[config.mk]
export PLATFORM = ihp-sg13g2
export DESIGN_NAME = led_pattern_sequencer
export DESIGN_NICKNAME = d
export VERILOG_FILES = /design/src/rtl/led_pattern_sequencer.sv
export SDC_FILE = /design/constraint.sdc
export NUM_CORES = 1
export LEC_CHECK = 0
export BUFFER_PORTS_ARGS = -buffer_cell sg13g2_buf_2
export CORE_MARGIN = 20
export CORE_UTILIZATION = 61
export CTS_BUF_LIST = sg13g2_buf_8 sg13g2_buf_16
export DETAILED_ROUTE_END_ITERATION = 16
export PLACE_DENSITY = 0.87
export SYNTH_ARGS = -nofsm -noshare
export SYNTH_HDL_FRONTEND = slang
export SYNTH_SLANG_ARGS = --single-unit
[constraint.sdc]
create_clock -name CLOCK_50 -period 2.3 [get_ports CLOCK_50]
set_input_delay 0.345 -clock CLOCK_50 [delete_from_list [all_inputs] [get_ports CLOCK_50]]
set_output_delay 0.345 -clock CLOCK_50 [all_outputs]
set_load 0.02 [all_outputs]
[src/rtl/led_pattern_sequencer.sv]
// Debounced-key LED pattern sequencer for the 8 green LEDs, paced by an internal tick divider.
// Build option SPEED_CTRL_EN: when defined, KEY[2] steps the tick speed; otherwise speed is fixed at 0.
//
// mode   | meaning
// -------+--------------------------------------------------
// ALT    | LEDG toggles 55 <-> AA each tick
// CHASE  | single lit LED rotates left, 80 wraps to 01
// BOUNCE | single lit LED walks up to 80 then back down to 01
// COUNT  | LEDG is a binary up-counter, FF wraps to 00
module led_pattern_sequencer #(
    parameter int unsigned TICK_DIV        = 50000000,
    parameter int unsigned DEBOUNCE_CYCLES = 1000000
) (
    input  logic       CLOCK_50,
    input  logic       RESET,
    input  logic [3:0] KEY,
    output logic [7:0] LEDG,
    output logic [1:0] MODE,
    output logic       PAUSED
);

    localparam logic [1:0] MODE_ALT    = 2'd0;
    localparam logic [1:0] MODE_CHASE  = 2'd1;
    localparam logic [1:0] MODE_BOUNCE = 2'd2;
    localparam logic [1:0] MODE_COUNT  = 2'd3;

`ifdef SPEED_CTRL_EN
    localparam int NKEYS = 3;
`else
    localparam int NKEYS = 2;
`endif
    localparam int CW = $clog2(TICK_DIV);
    localparam int DW = $clog2(DEBOUNCE_CYCLES + 1);

    logic [NKEYS-1:0] press;

    // Each key: 2-FF synchroniser, then the level is accepted only after DEBOUNCE_CYCLES stable cycles.
    for (genvar k = 0; k < NKEYS; k++) begin : g_key
        logic          sync1;
        logic          sync2;
        logic          accepted;
        logic          pulse;
        logic [DW-1:0] stab;

        always_ff @(posedge CLOCK_50 or posedge RESET) begin
            if (RESET) begin
                sync1    <= 1'b1;
                sync2    <= 1'b1;
                accepted <= 1'b1;
                stab     <= '0;
                pulse    <= 1'b0;
            end else begin
                sync1 <= KEY[k];
                sync2 <= sync1;
                pulse <= 1'b0;
                if (sync2 == accepted) begin
                    stab <= '0;
                end else if (stab == DW'(DEBOUNCE_CYCLES - 1)) begin
                    accepted <= sync2;
                    stab     <= '0;
                    pulse    <= ~sync2;
                end else begin
                    stab <= stab + DW'(1);
                end
            end
        end

        assign press[k] = pulse;
    end

    logic       mode_press;
    logic       pause_press;
    logic       speed_press;
    logic [1:0] speed;
    logic       unused_keys;

    assign mode_press  = press[0];
    assign pause_press = press[1];

`ifdef SPEED_CTRL_EN
    assign speed_press = press[2];
    assign unused_keys = KEY[3];

    always_ff @(posedge CLOCK_50 or posedge RESET) begin
        if (RESET)
            speed <= 2'd0;
        else if (speed_press)
            speed <= speed + 2'd1;
    end
`else
    assign speed_press = 1'b0;
    assign speed       = 2'd0;
    assign unused_keys = ^KEY[3:2];
`endif

    logic [CW-1:0] tick_cnt;
    logic [31:0]   period;
    logic          tick;
    logic          dir_up;
    logic [1:0]    mode_next;
    logic [7:0]    bounce_next;

    assign period      = TICK_DIV >> speed;
    assign tick        = !PAUSED && (32'(tick_cnt) == period - 32'd1);
    assign mode_next   = MODE + 2'd1;
    assign bounce_next = dir_up ? (LEDG << 1) : (LEDG >> 1);

    always_ff @(posedge CLOCK_50 or posedge RESET) begin
        if (RESET) begin
            LEDG     <= 8'h55;
            MODE     <= MODE_ALT;
            PAUSED   <= 1'b0;
            tick_cnt <= '0;
            dir_up   <= 1'b1;
        end else begin
            // A mode press wins over a coincident tick: the new seed is loaded, no step.
            if (mode_press) begin
                MODE   <= mode_next;
                dir_up <= 1'b1;
                case (mode_next)
                    MODE_ALT:    LEDG <= 8'h55;
                    MODE_CHASE:  LEDG <= 8'h01;
                    MODE_BOUNCE: LEDG <= 8'h01;
                    default:     LEDG <= 8'h00;
                endcase
            end else if (tick) begin
                case (MODE)
                    MODE_ALT:    LEDG <= ~LEDG;
                    MODE_CHASE:  LEDG <= {LEDG[6:0], LEDG[7]};
                    MODE_BOUNCE: begin
                        LEDG <= bounce_next;
                        if (bounce_next == 8'h80)
                            dir_up <= 1'b0;
                        else if (bounce_next == 8'h01)
                            dir_up <= 1'b1;
                    end
                    MODE_COUNT:  LEDG <= LEDG + 8'd1;
                    default:     LEDG <= LEDG;
                endcase
            end

            if (mode_press || speed_press)
                tick_cnt <= '0;
            else if (tick)
                tick_cnt <= '0;
            else if (!PAUSED)
                tick_cnt <= tick_cnt + CW'(1);

            if (pause_press)
                PAUSED <= ~PAUSED;
        end
    end

endmodule
# Yosys cells after proc, flatten, opt, wreduce, memory -nomap -nowiden
# Cells that the tools add are included.
# word_totals
elab_cells,71
memories,0
romBits,0
mem_bits_rw,0
latchBits,0
out_inout_bits,11
register_bits,86
# classes
n_reduce_logical,11
div_mod_pow,0
eq_ne,13
n_lt_le_gt_ge,0
n_bitwise,6
n_addsub,5
shift,0
muxes,21
multipliers,0
# ops
operator,count
2-to-1 mux 20 bit,4
2-to-1 mux 26 bit,3
adder 20 x 1 -> 20 bit (second input constant),2
equality test 20 bit (second input constant),2
case mux 8 bit (4 select lines),1
adder 26 x 1 -> 26 bit (second input constant),1
equality test 26 bit (second input constant),1
2-to-1 mux 8 bit,3
case mux 7 bit (2 select lines),1
2-to-1 mux 1 bit,9
adder 8 x 1 -> 8 bit (second input constant),1
equality test 8 x 1 -> 1 bit (second input constant),1
equality test 8 bit (second input constant),1
NOT 8 bit,1
equality test 2 bit (second input constant),3
NOT 1 bit,5
equality test 2 x 1 -> 1 bit (second input constant),2
zero test 2 bit,2
AND reduction 2 bit,2
nonzero test 2 bit,2
inequality test 3 x 1 -> 1 bit (second input constant),1
AND reduction 3 bit,1
nonzero test 3 bit,1
adder 2 x 1 -> 2 bit (second input constant),1
4 further kinds,5

# Depth between registers and ports, before layout
# Gate-level depths: netlist of the first run.
# depth
ltp_word,7
ltp_mapped,8

# Worst setup path after synthesis of the first run
# Ideal clock, no wire load.
# synth_path
kind,reg-to-reg
start,register PAUSED
end,register dir_up
setup_ns,0.122
slack_ns,0.971
path_stages_with_launch,8
synth_period_minus_slack_ns,1.329
required_ns,2.178
t_arrival_ns,1.207
path_cell_list,dfrbpq_1 -> buf_8 -> nand3b_1 -> nor3_2 -> nand4_1 -> buf_4 -> nor3_2 -> mux2_1
# synth_between
elab_chain_cells,4
# synth_rtl
element,line_no,text
from (decl),19,output logic PAUSED
from (signal assigned),150,PAUSED <= ~PAUSED;
zero test 1 bit,-,
logical AND 1 bit,104,assign tick = !PAUSED && (32'(tick_cnt) == period - 32'd1);
nonzero test 2 bit (no source line),-,
AND reduction 3 bit (no source line),-,
to (signal assigned),114,dir_up <= 1'b1;
to (signal assigned),119,dir_up <= 1'b1;
to (signal assigned),133,dir_up <= 1'b0;
to (decl),99,logic dir_up;
# Every way passes these cells.
# A chain may end at the register's enable or synchronous reset.

# Worst setup path after layout of the first run
# layout_path
start,register tick_cnt[7]
end,register tick_cnt[22]
# layout_between
elab_chain_cells,4
# layout_rtl
element,line_no,text
from (decl),96,logic [CW-1:0] tick_cnt;
from (signal assigned),147,tick_cnt <= tick_cnt + CW'(1);
adder 26 x 1 -> 26 bit or equality test 26 bit (tied branches),"147, 104",
2-to-1 mux 26 bit or logical AND 1 bit (tied branches),"146, 104",
2-to-1 mux 26 bit,144,else if (tick)
2-to-1 mux 26 bit,142,if (mode_press || speed_press)
# Parallel ways exist; a longest one is shown, timed or not. The select of a mux whose other input is x is not followed.

==> results by group, run 1 <==
Status
  – Status: complete, but fails checks
  – Violations in the final reports: fanout limit

Pwr
  – Net switching power: 0.508 mW
  – Pint: 3.09 mW
  – Flop pwr share: 0.565
  – Clock Power Share: 0.423
  – Pwr Density: 392 nW/um2
  – P_leak: 314 nW
  – VDD IR max: 17800 uV
  – Net Sw Frac: 0.141
  – Comb pwr share: 0.011

Critical path
  – Crit path kind: register to register
  – Worst path cell trace: or4_1 > nor4_1 > nand4_1 > nand2_1 > buf_1 > a21oi_1
  – Slowest cell on crit path: nand4_1
  – Critical path fanouts, max: 7
  – CP Data Arrival Time: 1750 ps
  – Crit-path leading delay family: simple AND/OR/NAND/NOR gates
  – CP Data Required Time: 2460 ps
  – Buf/Inv on CP: 1
  – Crit end category: register
  – R2R depth: 6
  – Crit path depth: 6
  – Largest stage delay, worst path: 280 ps
  – Element type at the critical path start: register

STA
  – Max Clk Rate: 629 MHz
  – Final setup vio count: 0
  – Least-Margin Pin Slew: 346 ps
  – RSZ-0062 raised after global routing: no
  – Total negative slack: 0 ps
  – Max transition margin: 0.862
  – Tmin final: 1590 ps
  – Final period utilization: 0.691
  – Clk_skew: 5.51 ps
  – Final Max Tran Viols: 0
  – Final hold viol count: 0
  – Max-fanout violation count: 1

CTS
  – # clock sinks: 86
  – Root buffer cell: buf_8
  – Clk buf depth: 2
  – Resized Gates After CTS: 0
  – Number of H-tree levels: 4
  – Post-CTS Setup Bufs: 0
  – CTS Buf Count: 17
  – Worst-path clk slew: 30 ps
  – Clk Latency, worst-skew pair: 290 ps
  – CTS tree: done
  – CTS Hold Bufs: 0

Hold path
  – Min-delay worst type: input pin to register
  – Hold Crit Depth: 2

Floorplanning
  – Well tap count: 0
  – FP Rows: 30
  – I/O pin count: 17
  – Die ar.: 24500 um2
  – Core area: 13200 um2
  – Initial core utilization: 0.629
  – Die Y: 157 um
  – Die width: 157 um

Routing
  – Final wirelength: 12600 um
  – Drt first pass iters: 5
  – Via density: 6.75
  – Wire length on Metal2: 7010 um
  – WL/cell: 23.3 um
  – Via Count: 3654
  – 1st-iter DRT viols: 262
  – DRC violations left: 0
  – WL Metal4: 578 um
  – Antenna Nets Post-Route: 0
  – Metal3 WL post-DR: 5010 um

Synthesis
  – Post-synth cell types: 31
  – Mapped Area: 8290 um2
  – Mapped Avg Cell Area: 16.5 um2
  – Synthesized Nets: 508
  – #FFs+latches synth: 86
  – Seq/Total Area, Yosys: 0.508
  – YS warnings: 1
  – Syn Inst Count: 502

Finish
  – Commonest non-fill, non-tap cell in the layout: dfrbpq_1
  – Commonest non-fill, non-tap cells in the layout: dfrbpq_1, nor2_1, xor2_1
  – Final Net Count: 539
  – Ant diodes: 0
  – Fin cells: 541
  – Layout area overhead: 10.6%
  – Share of layout cells above drive strength 1: 0.0684

Global routing
  – Largest net degree at the start of global routing: 17
  – Grt ovf: 0
  – Number of global-route vias before repair: 3578
  – Gr usage total: 0.0743
  – Initial antenna violation count: 0
  – Global-route wire length before repair: 21300 um

Flow run
  – Max Cap Violations: 0

Place
  – GP Congestion: 0.460
  – Dpl cells: 514
  – Port Buf Inserts: 14
  – Post-DP HPWL: 8760 um
[per-layer routing]
layer	GRT usage	part of all wire
Metal2	0.203	0.56
Metal3	0.103	0.40
Metal4	0.00342	0.046
Metal5	0	0.00048
[layout make-up]
type	count	area, um2
sequential	86	4210
fill	548	4000
multi-input combinational	360	3680
clock buffer	17	749
timing repair buffer	45	354
inverter	23	125
clock inverter	10	54.4
[through the flow]
stage | cell area, um2 | power, mW | setup slack [ps] | hold WS, ps | util
floorplan | 8290 | 2.08 | 259 | 184 | -
global placement | 8370 | 2.09 | 753 | 185 | 0.635
detailed placement | 8370 | 2.09 | 737 | 185 | 0.635
CTS | 9170 | 3.62 | 722 | 147 | 0.696
global route | 9170 | 3.68 | 610 | 143 | 0.696
finish | 9170 | 3.60 | 711 | 161 | 0.696
[state kept, by name, indices dropped and copies added (netlist names), 2 cells and up]
| name | count |
|---|---|
| g_key.stab | 40 |
| tick_cnt | 26 |
| g_key.accepted | 2 |
| LEDG | 8 |
| MODE | 2 |
| g_key.pulse | 2 |
| g_key.sync2 | 2 |
| g_key.sync1 | 2 |
[final timing paths]
| path | startpoint | end | slack [ps] |
|---|---|---|---|
| setup / recovery | tick_cnt[7] | tick_cnt[22] | 710 |
| hold / removal | KEY[1] | g_key[1].sync1 | 160 |
| setup reg to reg | tick_cnt[7] | tick_cnt[22] | 710 |
| hold reg to reg | g_key[0].sync1 | g_key[0].sync2 | 190 |
| max in group asynchronous | RESET | g_key[1].stab[17] | 1320 |
| min in group asynchronous | RESET | g_key[0].sync1 | 390 |
[cells in the mapped netlist]
cell type	count	area (um2)
inv_1	23	125
buf_1	24	174
a21o_1	3	38.1
nor3_1	15	136
dfrbpq_1	86	4210
a21oi_1	14	127
nand4_1	26	283
mux2_1	5	90.7
buf_4	1	14.5
or4_1	3	43.5
nor3_2	3	49.0
and3_1	2	25.4
nand2b_1	10	90.7
and2_1	9	81.6
or3_1	4	50.8
nand3_1	29	263
buf_2	7	63.5
and4_1	4	58.1
nand2_1	33	240
buf_8	1	23.6
nor4_1	11	120
a22oi_1	9	97.6
nor4_2	2	43.5
nor2_1	78	566
nand3b_1	3	38.1
a221oi_1	1	14.5
xor2_1	39	566
nor2b_1	9	81.6
xnor2_1	25	363
or2_1	3	27.2
o21ai_1	20	181
[logic make-up after synthesis]
group,synth area share
XOR/XNOR,0.112
AO/OA/AOI/OAI,0.0553
AND/OR/NAND/NOR,0.265
buffers and inverters,0.0484
flip-flops,0.508
multiplexers,0.0109
[power groups by stage]
stage / combinational, mW / sequential [mW] / clock (mW)
4_1_cts: 0.0418 / 2.04 / 1.54
3_3_place_gp: 0.0400 / 2.05 / 0
3_5_place_dp: 0.0416 / 2.05 / 0
2_1_floorplan: 0.0285 / 2.06 / 0
5_1_grt: 0.0464 / 2.04 / 1.60
6_report: 0.0413 / 2.04 / 1.52
Note: power is estimated with default switching activity, not from simulation.
==> run 2: changes to the inputs <==
--- a/config.mk
+++ b/config.mk
@@ -7,10 +7,10 @@
 export LEC_CHECK = 0
 export BUFFER_PORTS_ARGS = -buffer_cell sg13g2_buf_2
 export CORE_MARGIN = 20
-export CORE_UTILIZATION = 61
+export CORE_UTILIZATION = 55
 export CTS_BUF_LIST = sg13g2_buf_8 sg13g2_buf_16
 export DETAILED_ROUTE_END_ITERATION = 16
-export PLACE_DENSITY = 0.87
+export PLACE_DENSITY = 0.83
 export SYNTH_ARGS = -nofsm -noshare
 export SYNTH_HDL_FRONTEND = slang
 export SYNTH_SLANG_ARGS = --single-unit
==> constraint.sdc (replaced) <==
create_clock -name CLOCK_50 -period 1.3 [get_ports CLOCK_50]
set_input_delay 0.195 -clock CLOCK_50 [delete_from_list [all_inputs] [get_ports CLOCK_50]]
set_output_delay 0.195 -clock CLOCK_50 [all_outputs]
set_load 0.02 [all_outputs]
==> run 2 against run 1 <==
Cell count up 7.2%. Largest cell class unchanged. Hold slack better by 32 ps. Combinational power up 110%. Critical path type unchanged. Global-route usage down 0.49 points. The run still ends with fanout limit unresolved. Non-clock buffer count up 39. Register-to-register slack worse by 710 ps. Power up 77%. Count of clock-buffer cells in the layout unchanged. Largest power group unchanged. First-iteration DRC count down 1.9%. Die area up 8.1%. Worst setup slack worse by 710 ps. Sequential power up 76%.
==> results by group, run 2 (synthesized netlist as in run 1, its figures left out) <==
Routing
  – Antenna Nets Post-Route: 0 (unchanged)
  – DRC violations left: 0 (unchanged)
  – 1st-iter DRT viols: 257 (-1.9%)
  – WL/cell: 22.9 um (-1.6%)
  – Wire length on Metal2: 7830 um (+12%)
  – Final wirelength: 13300 um (+5.5%)
  – Drt first pass iters: 4 (-1)
  – WL Metal4: 308 um (-47%)
  – DR top layer: Metal4
  – Via Count: 3665 (+0.30%)
  – Via density: 6.32 (-6.4%)
  – Metal3 WL post-DR: 5150 um (+2.9%)

Pwr
  – Comb pwr share: 0.014 (+0.003)
  – Net Sw Frac: 0.141 (-0.000382)
  – Pwr Density: 666 nW/um2 (+70%)
  – VDD IR max: 9770 uV (-45%)
  – Net switching power: 0.898 mW (+77%)
  – Overall Power: 6.38 mW (+77%)
  – Pint: 5.48 mW (+77%)
  – Flop pwr share: 0.564 (about the same)
  – P_leak: 360 nW (+15%)
  – Clock Power Share: 0.422 (about the same)

STA
  – Final Max Tran Viols: 0 (unchanged)
  – Final hold viol count: 0 (unchanged)
  – Least-Margin Pin Slew: 274 ps (-71.7 ps)
  – Tmin final: 1300 ps (-292 ps)
  – Final setup vio count: 0 (unchanged)
  – Max Clk Rate: 771 MHz (+22%)
  – Clk_skew: 7.07 ps (+1.55 ps)
  – RSZ-0062 raised after global routing: yes
  – Max-fanout violation count: 1 (unchanged)
  – Final period utilization: 0.998 (+0.307)
  – Max transition margin: 0.891 (+0.0286)

Floorplanning
  – Initial core utilization: 0.578 (-0.0514)
  – Die Y: 163 um (+4.0%)
  – Die width: 163 um (+4.0%)
  – Die ar.: 26500 um2 (+8.1%)
  – Core area: 14300 um2 (+8.9%)
  – FP Rows: 31 (+3.3%)
  – Well tap count: 0 (unchanged)
  – I/O pin count: 17 (unchanged)

Global routing
  – Gr usage total: 0.0694 (-0.00485)
  – Number of global-route vias before repair: 3612 (+0.95%)
  – Grt ovf: 0 (unchanged)
  – Largest net degree at the start of global routing: 17 (unchanged)
  – Global-route wire length before repair: 21700 um (+1.7%)
  – Initial antenna violation count: 0 (unchanged)

Place
  – Cell Area, Placed: 8600 um2 (+2.8%)
  – Port Buf Inserts: 14 (unchanged)
  – Post-DP HPWL: 9330 um (+6.5%)
  – GP Congestion: 0.453 (-1.4%)

Finish
  – Ant diodes: 0 (unchanged)
  – Final Net Count: 578 (+7.2%)
  – Fill count: 655 (+20%)
  – Register area: 4220 um2 (+0.13%)
  – Largest register FFs: 40 (unchanged)
  – Commonest non-fill, non-tap cell in the layout: dfrbpq_1
  – Multi-input gate area: 3710 um2 (+0.99%)
  – Share of layout cells above drive strength 1: 0.103 (+0.0351)
  – Layout area overhead: 15.5%
  – Largest register by flop count: g_key.stab
  – Commonest non-fill, non-tap cells in the layout: dfrbpq_1, nor2_1, buf_1
  – Final instance area: 9580 um2 (+4.4%)
  – Largest registers: g_key.stab: 40 flops, tick_cnt: 26 flops, LEDG: 8 flops

Critical path
  – Crit path kind: register to register
  – CP Data Arrival Time: 1460 ps (-290 ps)
  – Largest stage delay, worst path: 240 ps (-40 ps)
  – Crit end category: register
  – Slowest cell on crit path: nand4_1
  – Worst path cell trace: nand4_1 > buf_2 > nor3_1 > nand4_1 > buf_2 > o21ai_1
  – Critical path fanouts, max: 5 (-2)
  – CP Data Required Time: 1460 ps (-1000 ps)
  – Element type at the critical path start: register

Flow run
  – Max Cap Violations: 0 (unchanged)

CTS
  – CTS tree: done
  – Root buffer cell: buf_8
  – Worst-path clk slew: 30 ps (about the same)
  – Number of H-tree levels: 4 (unchanged)
  – CTS Buf Count: 17 (unchanged)
  – # clock sinks: 86 (unchanged)
  – Clk Latency, worst-skew pair: 300 ps (about the same)
  – Clk buf depth: 2 (unchanged)

Status
  – Status: complete, but fails checks
  – Violations in the final reports: fanout limit

Hold path
  – Min-delay worst type: input pin to asynchronous set/reset pin
[run 2: worst paths after layout]
kind,start,endpoint,slack (ps),depth (start not counted)
worst max-delay path,g_key[0].stab[1],g_key[0].accepted,3,6
worst min-delay path,RESET,g_key[0].stab[18],190,2
worst max register to register,g_key[0].stab[1],g_key[0].accepted,3,6
worst min register to register,g_key[1].sync1,g_key[1].sync2,190,0
max in group asynchronous,RESET,g_key[1].stab[5],740,4
min in group CLOCK_50,g_key[1].sync1,g_key[1].sync2,190,0
[run 2: power groups by stage]
stage               registers [mW]  logic [mW]  clock network, mW
floorplan                     3.63      0.0506                  0
global placement              3.63      0.0807                  0
detailed placement            3.63      0.0834                  0
CTS                           3.60      0.0856               2.73
global route                  3.60      0.0959               2.82
finish                        3.60      0.0865               2.69
[run 2: cell type report]
class,count,area share
Clock inverter,10,0.00568
Inverter,23,0.0133
Clock buffer,17,0.0782
Multi-Input combinational cell,360,0.388
Sequential cell,86,0.440
Timing Repair Buffer,84,0.0748
[run 2: critical path, delay by kind of cell, from the launching register on]
kind,cells,cell delay (ps)
AO/OA/AOI/OAI,1,110
buffers and inverters,2,290
flip-flops,1,220
AND/OR/NAND/NOR,3,540
[run 2: per-layer routing]
layer | track usage | up-vias
Metal1 | - | 1911
Metal2 | 0.192 | 1670
Metal5 | 0 | -
Metal4 | 0 | 0
Metal3 | 0.0974 | 84
[run 2: timing repair]
action                                  4_1_cts  5_1_grt
gates cloned                                  0        0
resized for setup                             2       11
endpoints found under the setup margin        4       30
endpoints found under the hold margin         1        1
pin swaps                                     0        7
hold buffers                                  1        1
setup buffers                                 0       12
[run 2: through the flow]
stage	hold slack (ps)	setup TNS, ps	setup WS [ps]	cells	utilization
CTS	1.65	0	18.3	567	0.658
finish	192	0	2.59	580	0.668
floorplan	184	-10.1	-10.1	502	-
detailed placement	185	-14.3	-14.3	539	0.599
global route	199	-82.9	-45.2	580	0.668
global placement	184	0	11.9	539	0.599
